<file path="config.mk">
export PLATFORM = asap7
export DESIGN_NAME = time_set_engine
export DESIGN_NICKNAME = d
export VERILOG_FILES = /design/src/rtl/time_set_engine.sv
export SDC_FILE = /design/constraint.sdc
export NUM_CORES = 1
export LEC_CHECK = 0
export BUFFER_PORTS_ARGS = -buffer_cell BUFx4_ASAP7_75t_R
export CORE_UTILIZATION = 45
export CORNER = TC
export CTS_CLUSTER_DIAMETER = 50
export DETAILED_ROUTE_END_ITERATION = 8
export HOLD_SLACK_MARGIN = 10.0
export PLACE_DENSITY = 0.67
export SKIP_CTS_REPAIR_TIMING = 1
export SLEW_MARGIN = 20
export SYNTH_ARGS = -nofsm -noshare
export SYNTH_HDL_FRONTEND = slang
export SYNTH_SLANG_ARGS = --single-unit
</file>
<file path="constraint.sdc">
# times in ps, capacitances in fF
create_clock -name clk -period 690 [get_ports clk]
set_clock_uncertainty 5 [all_clocks]
set_input_delay 0 -clock clk [delete_from_list [all_inputs] [get_ports clk]]
set_output_delay 0 -clock clk [all_outputs]
set_load 1 [all_outputs]
</file>
<file path="src/rtl/time_set_engine.sv">
// BCD time-set engine: mirrors time_data while idle and lets the user edit HH:MM[:SS]
// with up/down keys, auto-repeat, a commit-on-timeout pulse and cancel.
module time_set_engine #(
    parameter int WITH_SEC     = 0,
    parameter int REPEAT_DELAY = 50,
    parameter int REPEAT_RATE  = 10,
    parameter int TIMEOUT      = 1000,
    localparam int DW          = (WITH_SEC != 0) ? 24 : 16
) (
    input  logic          clk,
    input  logic          reset,
    input  logic          inc_min,
    input  logic          dec_min,
    input  logic          inc_hr,
    input  logic          dec_hr,
    input  logic          show_alarm,
    input  logic          show_time,
    input  logic [DW-1:0] time_data,
    input  logic [DW-1:0] alarm_data,
    output logic [DW-1:0] set_data,
    output logic          editing,
    output logic          commit
);

    localparam int HOLD_MAX = (REPEAT_DELAY > REPEAT_RATE) ? REPEAT_DELAY : REPEAT_RATE;
    localparam int HW       = (HOLD_MAX > 1) ? $clog2(HOLD_MAX + 1) : 1;
    localparam int IW       = $clog2(TIMEOUT + 2);

    typedef enum logic {
        FOLLOW = 1'b0,
        EDIT   = 1'b1
    } state_t;

    state_t        state_q, state_d;
    logic [DW-1:0] data_q, data_d;
    logic [3:0]    prev_q, prev_d;
    logic [HW-1:0] hold_q, hold_d;
    logic [IW-1:0] idle_q, idle_d;
    logic          commit_q, commit_d;

    logic [3:0]    key_vec;
    logic          key_active;
    logic          key_first;
    logic          step;

    function automatic logic [7:0] bcd_clamp(input logic [7:0] v, input logic [7:0] max_v);
        if (v[7:4] > 4'd9 || v[3:0] > 4'd9 || v > max_v) return max_v;
        return v;
    endfunction

    function automatic logic [7:0] bcd_inc(input logic [7:0] v, input logic [7:0] max_v);
        if (v >= max_v) return 8'h00;
        if (v[3:0] == 4'd9) return {v[7:4] + 4'd1, 4'd0};
        return v + 8'd1;
    endfunction

    function automatic logic [7:0] bcd_dec(input logic [7:0] v, input logic [7:0] max_v);
        if (v == 8'h00) return max_v;
        if (v[3:0] == 4'd0) return {v[7:4] - 4'd1, 4'd9};
        return v - 8'd1;
    endfunction

    // Both fields are clamped first so a carry/borrow always lands on a legal hour.
    // Seconds (when present) are left at zero by every step.
    function automatic logic [DW-1:0] apply_step(input logic [DW-1:0] cur, input logic [3:0] key);
        logic [7:0]    hh;
        logic [7:0]    mm;
        logic [DW-1:0] res;
        hh  = bcd_clamp(cur[DW-1 -: 8], 8'h23);
        mm  = bcd_clamp(cur[DW-9 -: 8], 8'h59);
        res = '0;
        case (key)
            4'b0001: begin
                if (mm == 8'h59) begin
                    mm = 8'h00;
                    hh = bcd_inc(hh, 8'h23);
                end else begin
                    mm = bcd_inc(mm, 8'h59);
                end
            end
            4'b0010: begin
                if (mm == 8'h00) begin
                    mm = 8'h59;
                    hh = bcd_dec(hh, 8'h23);
                end else begin
                    mm = bcd_dec(mm, 8'h59);
                end
            end
            4'b0100: hh = bcd_inc(hh, 8'h23);
            4'b1000: hh = bcd_dec(hh, 8'h23);
            default: ;
        endcase
        res[DW-1 -: 8] = hh;
        res[DW-9 -: 8] = mm;
        return res;
    endfunction

    assign key_vec    = {dec_hr, inc_hr, dec_min, inc_min};
    assign key_active = $onehot(key_vec);
    assign key_first  = key_active && (key_vec != prev_q);
    assign step       = key_active && (key_first || hold_q == '0);

    always_comb begin
        state_d  = state_q;
        data_d   = data_q;
        idle_d   = idle_q;
        commit_d = 1'b0;
        prev_d   = key_active ? key_vec : 4'b0000;

        // hold_q counts down to the next auto-repeat step while one key stays held
        if (!key_active)    hold_d = '0;
        else if (key_first) hold_d = HW'(REPEAT_DELAY - 1);
        else if (hold_q == '0) hold_d = HW'(REPEAT_RATE - 1);
        else                hold_d = hold_q - HW'(1);

        if (show_time) begin
            state_d = FOLLOW;
            data_d  = time_data;
            idle_d  = '0;
        end else if (show_alarm) begin
            state_d = EDIT;
            data_d  = alarm_data;
            idle_d  = '0;
        end else if (step) begin
            state_d = EDIT;
            data_d  = apply_step((state_q == FOLLOW) ? time_data : data_q, key_vec);
            idle_d  = '0;
        end else if (state_q == FOLLOW) begin
            data_d = time_data;
            idle_d = '0;
        end else if (TIMEOUT > 0 && idle_q == IW'(TIMEOUT)) begin
            // commit cycle has been shown; drop back to mirroring
            state_d = FOLLOW;
            data_d  = time_data;
            idle_d  = '0;
        end else if (key_active) begin
            idle_d = '0;
        end else if (TIMEOUT > 0) begin
            idle_d = idle_q + IW'(1);
            if (idle_q == IW'(TIMEOUT - 1)) commit_d = 1'b1;
        end
    end

    always_ff @(posedge clk or posedge reset) begin
        if (reset) begin
            state_q  <= FOLLOW;
            data_q   <= '0;
            prev_q   <= '0;
            hold_q   <= '0;
            idle_q   <= '0;
            commit_q <= 1'b0;
        end else begin
            state_q  <= state_d;
            data_q   <= data_d;
            prev_q   <= prev_d;
            hold_q   <= hold_d;
            idle_q   <= idle_d;
            commit_q <= commit_d;
        end
    end

    assign set_data = data_q;
    assign editing  = (state_q == EDIT);
    assign commit   = commit_q;

endmodule

</file>
==> results of run 1 <==
layout make-up:
cell class                      instances  area [um2]  share of cell area
Clock inverter                          1      0.0875             0.00133
Tie cell                               38        1.66              0.0253
Tap cell                               78        2.27              0.0346
Sequential cell                        38        14.4               0.219
Inverter                               36        1.62              0.0246
Timing Repair Buffer                  139        11.8               0.180
Multi-Input combinational cell        307        33.1               0.503
Clock buffer                            7       0.744              0.0113
synth_stat cells, drive strengths merged, types with 7 or more instances:
cell type and n:
AND2 26, AND3 24, AND4 13, AO21 30, AO221 12, AOI21 14
BUF 20, DFFASRHQN 38, INV 36, NAND2 27, NOR2 17, OA21 32
OA211 12, OAI21 15, OR2 7, OR3 22, OR4 11, XOR2 8
layer usage:
| layer | part of all wire | up-vias |
|---|---|---|
| M6 | 0 | 0 |
| M1 | - | 1763 |
| M7 | 0 | - |
| M5 | 0.029 | 0 |
| M2 | 0.36 | 2502 |
| M4 | 0.12 | 50 |
| M3 | 0.49 | 353 |
stage by stage:
| stage | std cells | util |
|---|---|---|
| floorplan | 439 | - |
| finish | 644 | 0.589 |
| detailed placement | 556 | 0.529 |
| global placement | 556 | 0.529 |
| global route | 644 | 0.589 |
| CTS | 564 | 0.537 |
power groups by stage:
stage	combinational, uW	sequential [uW]	clock, uW
2_1_floorplan	63.1	54.7	0
3_3_place_gp	80.4	55.7	0
3_5_place_dp	80.6	55.8	0
4_1_cts	80.8	54.2	43.6
5_1_grt	95.5	54.6	45.4
6_report	91.7	54.3	43.1
logic make-up after synthesis:
family	share of synthesized area
and+or+nand+nor	0.289
AOI/OAI and AO/OA	0.321
buffers and inverters	0.0699
DFF	0.282
xor gates and xnor gates	0.0377
other	0.000856
worst max path at each step:
| stage | startpoint | to | slack [ps] | cells after the start |
|---|---|---|---|---|
| 6_report | editing | set_data[10] | 212 | 11 |
| 5_1_grt | editing | set_data[10] | 200 | 11 |
| 4_1_cts | editing | set_data[10] | 233 | 9 |
| 3_5_place_dp | editing | set_data[10] | 236 | 9 |
| 3_3_place_gp | editing | set_data[10] | 237 | 9 |
| 2_1_floorplan | editing | set_data[10] | 333 | 9 |
registers in the layout (all words and copies together) (netlist names):
| register | flops |
|---|---|
| commit | 1 |
| editing | 1 |
| hold_q | 6 |
| idle_q | 10 |
| prev_q | 4 |
| set_data | 16 |
critical path: cells and delay by family, from the launching register on:
kind                   cells  cell delay [ps]
and+or+nand+nor            5              166
DFF                        1              106
buffers and inverters      3               96
AOI/OAI and AO/OA          3               84
==> implementation parameters, run 1 <==
Parameter                              Value

Global route
  Leftover overflow at the end of global routing ... 0
  Fraction of M4 tracks used by global routing ... 0.0253
  Global-route total usage across every layer ... 0.0906
  GR peak layer ... M2
  M3 Resource Use GR ... 0.180
  Routing usage on M2 ... 0.215
  Global-route wire length before repair ... 1910 um
  Largest net degree at the start of global routing ... 39
  Via count of the first global-routing pass ... 3915

Finish
  Commonest non-fill, non-tap cell in the layout ... BUFx2_ASAP7_75t_R
  Share of final-layout standard cells stronger than drive strength 1 ... 0.451
  Area growth, synth to finish ... 28.6%
  Most frequent cells in the layout ... BUFx2_ASAP7_75t_R (85), BUFx4_ASAP7_75t_R (57), DFFASRHQNx1_ASAP7_75t_R (38), TIEHIx1_ASAP7_75t_R (38), INVx1_ASAP7_75t_R (34)
  Net count, final ... slightly above 600
  Post-route cell area ... ~66 um2
  Antenna diodes ... 0
  Fill cells ... ~640

Placement
  Pre-CTS setup slack ... around 240 ps
  Hpwl dp ... approximately 930 um
  Count of buffers from port buffering ... 57
  RD Place Congestion ... 0.572
  Post-placement cell area ... about 59 um2

Detailed routing
  Number of DRC markers after the initial detailed-route iteration ... just under 100
  Routed WL per cell ... 1.99 um
  Pre-antenna DRT Iters ... 3
  Remaining design rule violation count ... 0
  M4 Routed Length ... around 150 um
  Wire length reported by the detailed router ... around 1300 um
  Vias per cell ... 7.25
  Via count ... ~4700
  Length of routed wiring on M2 ... around 460 um
  Detailed-routed wire length on M3 ... around 630 um
  Count of nets left with antenna violations after detail routing ... 0

Pwr
  Internal portion of total power ... around 120 uW
  Net Sw Power ... 73.9 uW
  Sequential Power Share ... 0.287
  Switching share of total power ... 0.391
  Proportion of power drawn by the clock network ... 0.228
  Leakage Power ... just under 0.05 uW
  Tot Pwr ... between 150 and 200 uW
  Power per unit of standard cell area ... 2880 nW/um2
  Maximum vdd ir drop ... ~1.1 mV
  Comb pwr share ... 0.485

Worst setup path
  Category of the most critical setup path ... flop to flop
  Reg-to-Reg Start ... editing
  Worst reg2reg endpoint ... set_data[10]
  Startpoint class of the critical path ... flop
  CP Cell Sequence ... BUFx3 > AND2x2 > AO21x1 > AOI21x1 > AND5x2 > NOR2x2 > OR4x1 > AND2x2 > BUFx2 > AOI21x1 > BUFx2
  Required time at the endpoint of the critical path ... approximately 730 ps
  Max stage delay on crit path ... 106 ps
  Type of destination of the critical path ... flop
  Maximum fanout along the worst path ... 24
  Arrival time worst endpoint ... 514 ps
  Worst reg2reg path depth ... 11
  Register-to-Register Setup Slack ... ~210 ps
  Slowest cell on the critical path ... DFFASRHQNx1_ASAP7_75t_R

Timing
  Min Hold Slack ... 8.72 ps
  Maximum clock frequency ... 2090 MHz
  Worst Setup Slack, final ... ~210 ps
  Final number of hold-violating endpoints ... 0
  Transition time at the pin with the least slew margin ... ~130 ps
  Setup repair after global routing missed its margin ... false
  Period minus WS final ... around 480 ps
  Final clock period utilization by the worst path ... 0.693
  Slew Viols, Final ... 0
  Setup TNS Final ... 0 ps
  Worst rel slew slack ... 0.587
  Number of setup violations in the final report ... 0

Clocking
  Buffers from clock root to sink, at most ... 2
  Clock Sink Count ... 38
  H-tree Lvls ... 2
  Inserted Clock Buffers ... 5
  Worst skew pair latency ... ~58 ps
  Clock tree from TritonCTS ... done
  Clk root buf ... BUFx2_ASAP7_75t_R
  Clk slew on worst S/H paths ... 38 ps

Synthesis
  Part of the Yosys area used for sequential elements ... 0.282
  Number of distinct library cell variants in the gate-level netlist after synthesis ... 48
  Number of warnings reported in the yosys synthesis log ... 1
  Post-Synthesis Cell Area ... 51.1 um2
  Avg Cell Area, Syn ... approximately 0.13 um2
  Cell type contributing the most total cell area after synthesis ... DFFASRHQNx1_ASAP7_75t_R
  Number of synthesized register bits ... 38
  Fraction of registers with async set or reset after synthesis ... 1.00
  Cell types occupying the most area after synthesis ... DFFASRHQNx1_ASAP7_75t_R (28%), OA21x2_ASAP7_75t_R (6.4%), AO21x1_ASAP7_75t_R (4.8%), NAND2x1_ASAP7_75t_R (4.6%), AND2x2_ASAP7_75t_R (4.3%)
  Main synth FF type ... DFFASRHQNx1_ASAP7_75t_R
  Proportion of netlist area held by the largest area contributor ... 0.282
  Synthesized netlist cell count ... approximately 400

Floorplan
  Core Footprint ... 111 um2
  Chip Width ... ~13 um
  Height of the chip ... 12.7 um
  I/O pin cnt ... 58
  Die area ... ~160 um2
  Initial core utilization ... 0.458
  Number of placement rows ... 39

Run status
  Run status ... finished clean

Run
  Maxcap violations ... 0

Worst hold path
  Path type of the worst min-delay path ... input pin to async pin
Power figures use the tool's default switching activity.
==> inputs of run 2 (changes only) <==
clock period = 480 ps   (was 690 ps; I/O delays follow)
==> implementation parameters, run 2 (synthesized netlist as in run 1, its figures left out) <==
Parameter                              Value

Global route
  Global-route total usage across every layer ... 0.0929
  Global-route wire length before repair ... just under 2000 um
  Largest net degree at the start of global routing ... 39
  Via count of the first global-routing pass ... around 4000
  Leftover overflow at the end of global routing ... 0

Placement
  Pre-CTS setup slack ... 74.3 ps
  Post-placement cell area ... ~60 um2
  RD Place Congestion ... a little under 0.6
  Count of buffers from port buffering ... 57
  Hpwl dp ... 939 um

Worst setup path
  Max stage delay on crit path ... 69 ps
  Worst reg2reg endpoint ... set_data[10]
  Buf+Inv Stages, Crit Path ... 2
  Cell depth of the worst setup path ... 10
  Crit path to ... set_data[10]
  Required time at the endpoint of the critical path ... 518 ps
  Type of destination of the critical path ... flop
  Startpoint class of the critical path ... flop
  CP Cell Sequence ... BUFx3 > OA211x2 > AO21x2 > AOI21x1 > AO221x2 > AOI22x1 > OR3x1 > OA211x2 > AOI21x1 > BUFx2
  Category of the most critical setup path ... flop to flop
  Slowest cell on the critical path ... DFFASRHQNx1_ASAP7_75t_R
  Largest delay contributor family on the critical path ... compound AO/OA/AOI/OAI gates
  Register-to-Register Setup Slack ... 55 ps
  Launching element of the worst setup path ... editing
  Maximum fanout along the worst path ... 14
  Worst reg2reg path depth ... 10
  Reg-to-Reg Start ... editing
  Arrival time worst endpoint ... 463 ps

Pwr
  Maximum vdd ir drop ... 1.58 mV
  Tot Pwr ... 262 uW
  Power per unit of standard cell area ... between 3000 and 4000 nW/um2
  Leakage Power ... between 0.04 and 0.05 uW

Timing
  Final number of hold-violating endpoints ... 0
  Period minus WS final ... about 420 ps
  Setup TNS Final ... 0 ps
  Number of setup violations in the final report ... 0
  Maximum clock frequency ... about 2400 MHz
  Slew Viols, Final ... 0
  Worst Setup Slack, final ... around 55 ps
  Worst rel slew slack ... 0.610
  Final clock period utilization by the worst path ... 0.885
  Setup repair after global routing missed its margin ... false
  Transition time at the pin with the least slew margin ... ~120 ps

Floorplan
  Chip Width ... between 10 and 15 um
  Initial core utilization ... 0.458
  Core Footprint ... ~110 um2
  Height of the chip ... ~13 um
  Number of placement rows ... 39
  Die area ... approximately 160 um2
  I/O pin cnt ... 58

Finish
  Most frequent cells in the layout ... BUFx2_ASAP7_75t_R (85), BUFx4_ASAP7_75t_R (57), DFFASRHQNx1_ASAP7_75t_R (38), TIEHIx1_ASAP7_75t_R (38), INVx1_ASAP7_75t_R (34)
  Flip-flop count of the largest register, all copies and words added ... 16
  Post-route cell area ... between 60 and 70 um2
  Antenna diodes ... 0
  Commonest non-fill, non-tap cell in the layout ... BUFx2_ASAP7_75t_R
  Area growth, synth to finish ... 28.5%
  Net count, final ... roughly 610
  Share of final-layout standard cells stronger than drive strength 1 ... 0.452

Clocking
  Clock tree from TritonCTS ... done
  Clk slew on worst S/H paths ... about 44 ps
  Buffers from clock root to sink, at most ... 2
  Inserted Clock Buffers ... 5
  Clock Sink Count ... 38
  Worst skew pair latency ... between 50 and 60 ps
  H-tree Lvls ... 2
  Clk root buf ... BUFx2_ASAP7_75t_R

Detailed routing
  Remaining design rule violation count ... 0
  Routed WL per cell ... 2.04 um
  Wire length reported by the detailed router ... between 1000 and 1500 um
  Length of routed wiring on M2 ... just under 500 um
  M4 Routed Length ... roughly 140 um
  Vias per cell ... between 7 and 8
  Count of nets left with antenna violations after detail routing ... 0
  Number of DRC markers after the initial detailed-route iteration ... about 110
  Pre-antenna DRT Iters ... 4
  Top Metal Used ... M5
  Detailed-routed wire length on M3 ... 650 um
  Via count ... around 4700

Run status
  Run status ... finished clean

Worst hold path
  Path type of the worst min-delay path ... input pin to async pin

Run
  Maxcap violations ... 0
## run 2: changes by cell type in the layout (fill, tap and decap cells not counted)
cell | previous run | this run
BUFx10_ASAP7_75t_R | 1 | 0
INVx3_ASAP7_75t_R | 1 | 3
INVx4_ASAP7_75t_R | 1 | 0
INVx5_ASAP7_75t_R | 0 | 1
BUFx3_ASAP7_75t_R | 2 | 4
BUFx8_ASAP7_75t_R | 1 | 0
## run 2: per-layer routing
layer | vias up | GRT usage
M5 | 0 | 0.0253
M2 | 2606 | 0.218
M6 | 0 | 0
M1 | 1767 | -
M4 | 48 | 0.0302
M7 | - | 0
M3 | 326 | 0.181
## run 2: worst reg2reg max path, stage delays in order, from the launching register on
cell                     delay [ps]
DFFASRHQNx1_ASAP7_75t_R          69
BUFx3_ASAP7_75t_R                37
OA211x2_ASAP7_75t_R              44
AO21x2_ASAP7_75t_R               33
AOI21x1_ASAP7_75t_R              40
AO221x2_ASAP7_75t_R              48
AOI22x1_ASAP7_75t_R              29
OR3x1_ASAP7_75t_R                38
OA211x2_ASAP7_75t_R              37
AOI21x1_ASAP7_75t_R              12
BUFx2_ASAP7_75t_R                18
## run 2: final cells by class
cell class	count	area [um2]
clock buffer	5	0.365
clock inverter	3	0.248
fill	635	45.8
inverter	36	1.62
multi-input combinational	307	33.1
sequential	38	14.4
tap	78	2.27
tie	38	1.66
timing repair buffer	141	12.0
## run 2: worst min path at each step
| stage | cells past startpoint | endpoint | start | slack (ps) |
|---|---|---|---|---|
| finish | 5 | prev_q[2] | reset | 11 |
| global route | 5 | editing | show_alarm | 12 |
| CTS | 2 | editing | show_time | -39 |
| detailed placement | 2 | editing | show_time | 34 |
| global placement | 2 | editing | show_time | 33 |
| floorplan | 2 | set_data[11] | time_data[11] | 7 |
## run 2: report_power, final
part	switching (uW)	leakage [uW]	internal [uW]
logic	66.1	0.0421	67.5
clock network	37.3	0.000622	13.8
registers	6.09	0.00605	71.2
total	109	0.0487	152
## run 2: through the flow
stage,utilization,cells,hold WS [ps]
4_1_cts,0.536,566,-39.2
3_5_place_dp,0.531,558,33.6
3_3_place_gp,0.531,558,33.1
2_1_floorplan,-,439,7.24
5_1_grt,0.589,646,11.8
6_report,0.589,646,11.0
==> inputs of run 3 (changes only) <==
CELL_PAD_IN_SITES_DETAIL_PLACEMENT = 1   (was unset)
CELL_PAD_IN_SITES_GLOBAL_PLACEMENT = 1   (was unset)
PLACE_DENSITY = unset   (was 0.67)
PLACE_DENSITY_LB_ADDON = 0.1   (was unset)
==> implementation parameters, run 3 (synthesized netlist as in run 1, its figures left out) <==
Parameter                              Value

Finish
  Post-Layout Cell Count ... about 640
  Commonest non-fill, non-tap cell in the layout ... BUFx2_ASAP7_75t_R
  Area growth, synth to finish ... 28.1%
  Most frequent cells in the layout ... BUFx2_ASAP7_75t_R (85), BUFx4_ASAP7_75t_R (57), DFFASRHQNx1_ASAP7_75t_R (38), TIEHIx1_ASAP7_75t_R (38), INVx1_ASAP7_75t_R (34)
  Final cell utilization of the core ... 0.587
  Fill cells ... ~900
  Antenna diodes ... 0
  Net count, final ... around 600
  Share of final-layout standard cells stronger than drive strength 1 ... 0.451
  Flip-flop count of the largest register, all copies and words added ... 16

Worst setup path
  Type of destination of the critical path ... flop
  Maximum fanout along the worst path ... 16
  Required time at the endpoint of the critical path ... approximately 520 ps
  Slowest cell on the critical path ... DFFASRHQNx1_ASAP7_75t_R
  Arrival time worst endpoint ... between 400 and 500 ps
  Max stage delay on crit path ... 71 ps
  CP Cell Sequence ... BUFx3 > OA211x2 > AO21x2 > AOI21x1 > AND5x2 > NOR2x2 > OR4x1 > AND2x2 > BUFx2 > AOI21x1 > BUFx2
  Category of the most critical setup path ... flop to flop
  Startpoint class of the critical path ... flop

Detailed routing
  Detailed-routed wire length on M3 ... ~770 um
  Routed WL per cell ... 2.28 um
  M4 Routed Length ... 141 um
  Length of routed wiring on M2 ... approximately 530 um
  Via count ... approximately 4700
  Vias per cell ... a little over 7
  Number of DRC markers after the initial detailed-route iteration ... 120
  Remaining design rule violation count ... 0
  Wire length reported by the detailed router ... approximately 1500 um
  Count of nets left with antenna violations after detail routing ... 0
  Pre-antenna DRT Iters ... 4

Clocking
  Worst skew pair latency ... roughly 56 ps
  H-tree Lvls ... 2
  Clock tree from TritonCTS ... done
  Clk root buf ... BUFx2_ASAP7_75t_R
  Buffers from clock root to sink, at most ... 2
  Inserted Clock Buffers ... 5
  Clock Sink Count ... 38
  Clk slew on worst S/H paths ... 39 ps

Pwr
  Tot Pwr ... about 260 uW
  Power per unit of standard cell area ... about 4000 nW/um2
  Leakage Power ... between 0.04 and 0.05 uW
  Maximum vdd ir drop ... roughly 1.5 mV

Timing
  Final number of hold-violating endpoints ... 0
  Setup repair after global routing missed its margin ... false
  Maximum clock frequency ... around 2300 MHz
  Transition time at the pin with the least slew margin ... 131 ps
  Period minus WS final ... between 400 and 500 ps
  Min Hold Slack ... about 13 ps
  Worst rel slew slack ... 0.591
  Setup TNS Final ... 0 ps
  Slew Viols, Final ... 0
  Number of setup violations in the final report ... 0
  Final clock period utilization by the worst path ... 0.909

Placement
  RD Place Congestion ... 0.565
  Count of buffers from port buffering ... 57
  Post-Place Cells ... about 560
  Hpwl dp ... approximately 1100 um

Global route
  Global-route wire length before repair ... 2120 um
  Global-route total usage across every layer ... 0.102
  Largest net degree at the start of global routing ... 39
  Leftover overflow at the end of global routing ... 0
  Via count of the first global-routing pass ... just over 4000

Floorplan
  Die area ... around 160 um2
  I/O pin cnt ... a little under 60
  Number of placement rows ... 39
  Core Footprint ... 111 um2
  Chip Width ... between 10 and 15 um
  Initial core utilization ... 0.458
  Height of the chip ... 12.7 um

Worst hold path
  Path type of the worst min-delay path ... input pin to async pin

Run
  Maxcap violations ... 0

Run status
  Run status ... finished clean
==> run 3: changes by cell type in the layout (fill, tap and decap cells not counted), sizes merged <==
cell and change:
INV -2
==> run 3: final timing paths <==
kind                                   start      endpoint  slack (ps)  depth (start not counted)
worst min-delay path                   reset     idle_q[9]          13                          5
worst max register to register       editing  set_data[10]          44                         11
worst min register to register     idle_q[2]     idle_q[2]          68                          2
max in group asynchronous              reset   set_data[1]         414                          5
worst max-delay path                 editing  set_data[10]          44                         11
min in group clk                time_data[8]   set_data[8]          15                          4
==> run 3: final cells by class <==
type | count | area (um2) | area share
Inverter | 36 | 1.62 | 0.0247
Timing Repair Buffer | 139 | 11.9 | 0.181
Clock buffer | 7 | 0.510 | 0.00780
Tie cell | 38 | 1.66 | 0.0254
Multi-Input combinational cell | 307 | 33.1 | 0.505
Clock inverter | 1 | 0.0729 | 0.00111
Sequential cell | 38 | 14.4 | 0.220
Tap cell | 78 | 2.27 | 0.0348
==> run 3: where the power goes <==
| group | internal [uW] | switching (uW) | total (uW) | leakage (uW) |
|---|---|---|---|---|
| clock | 15.5 | 33.2 | 48.7 | 0.000554 |
| combinational | 67.1 | 67.3 | 134 | 0.0419 |
| sequential | 71.3 | 6.05 | 77.4 | 0.00605 |
| total | 154 | 106 | 260 | 0.0485 |
==> run 3: metrics by stage <==
| step | instance area, um2 | setup WS, ps |
|---|---|---|
| CTS | 59.8 | 72.5 |
| global placement | 59.2 | 74.5 |
| detailed placement | 59.2 | 73.8 |
| global route | 65.4 | 34.2 |
| finish | 65.4 | 43.5 |
| floorplan | 52.7 | 123 |
==> run 3: metal layers <==
| layer | part of all wire | vias to the layer above | global-route usage |
|---|---|---|---|
| M1 | - | 1763 | - |
| M2 | 0.36 | 2588 | 0.234 |
| M3 | 0.52 | 289 | 0.215 |
| M4 | 0.096 | 27 | 0.0267 |
| M5 | 0.021 | 0 | 0.0188 |
| M6 | 0 | 0 | 0 |
| M7 | 0 | - | 0 |
==> run 3: critical path, delay by kind of cell, from the launching register on <==
family	cells	cell delay (ps)
and+or+nand+nor	4	135
AOI/OAI and AO/OA	4	130
buffers and inverters	3	76
DFF	1	71
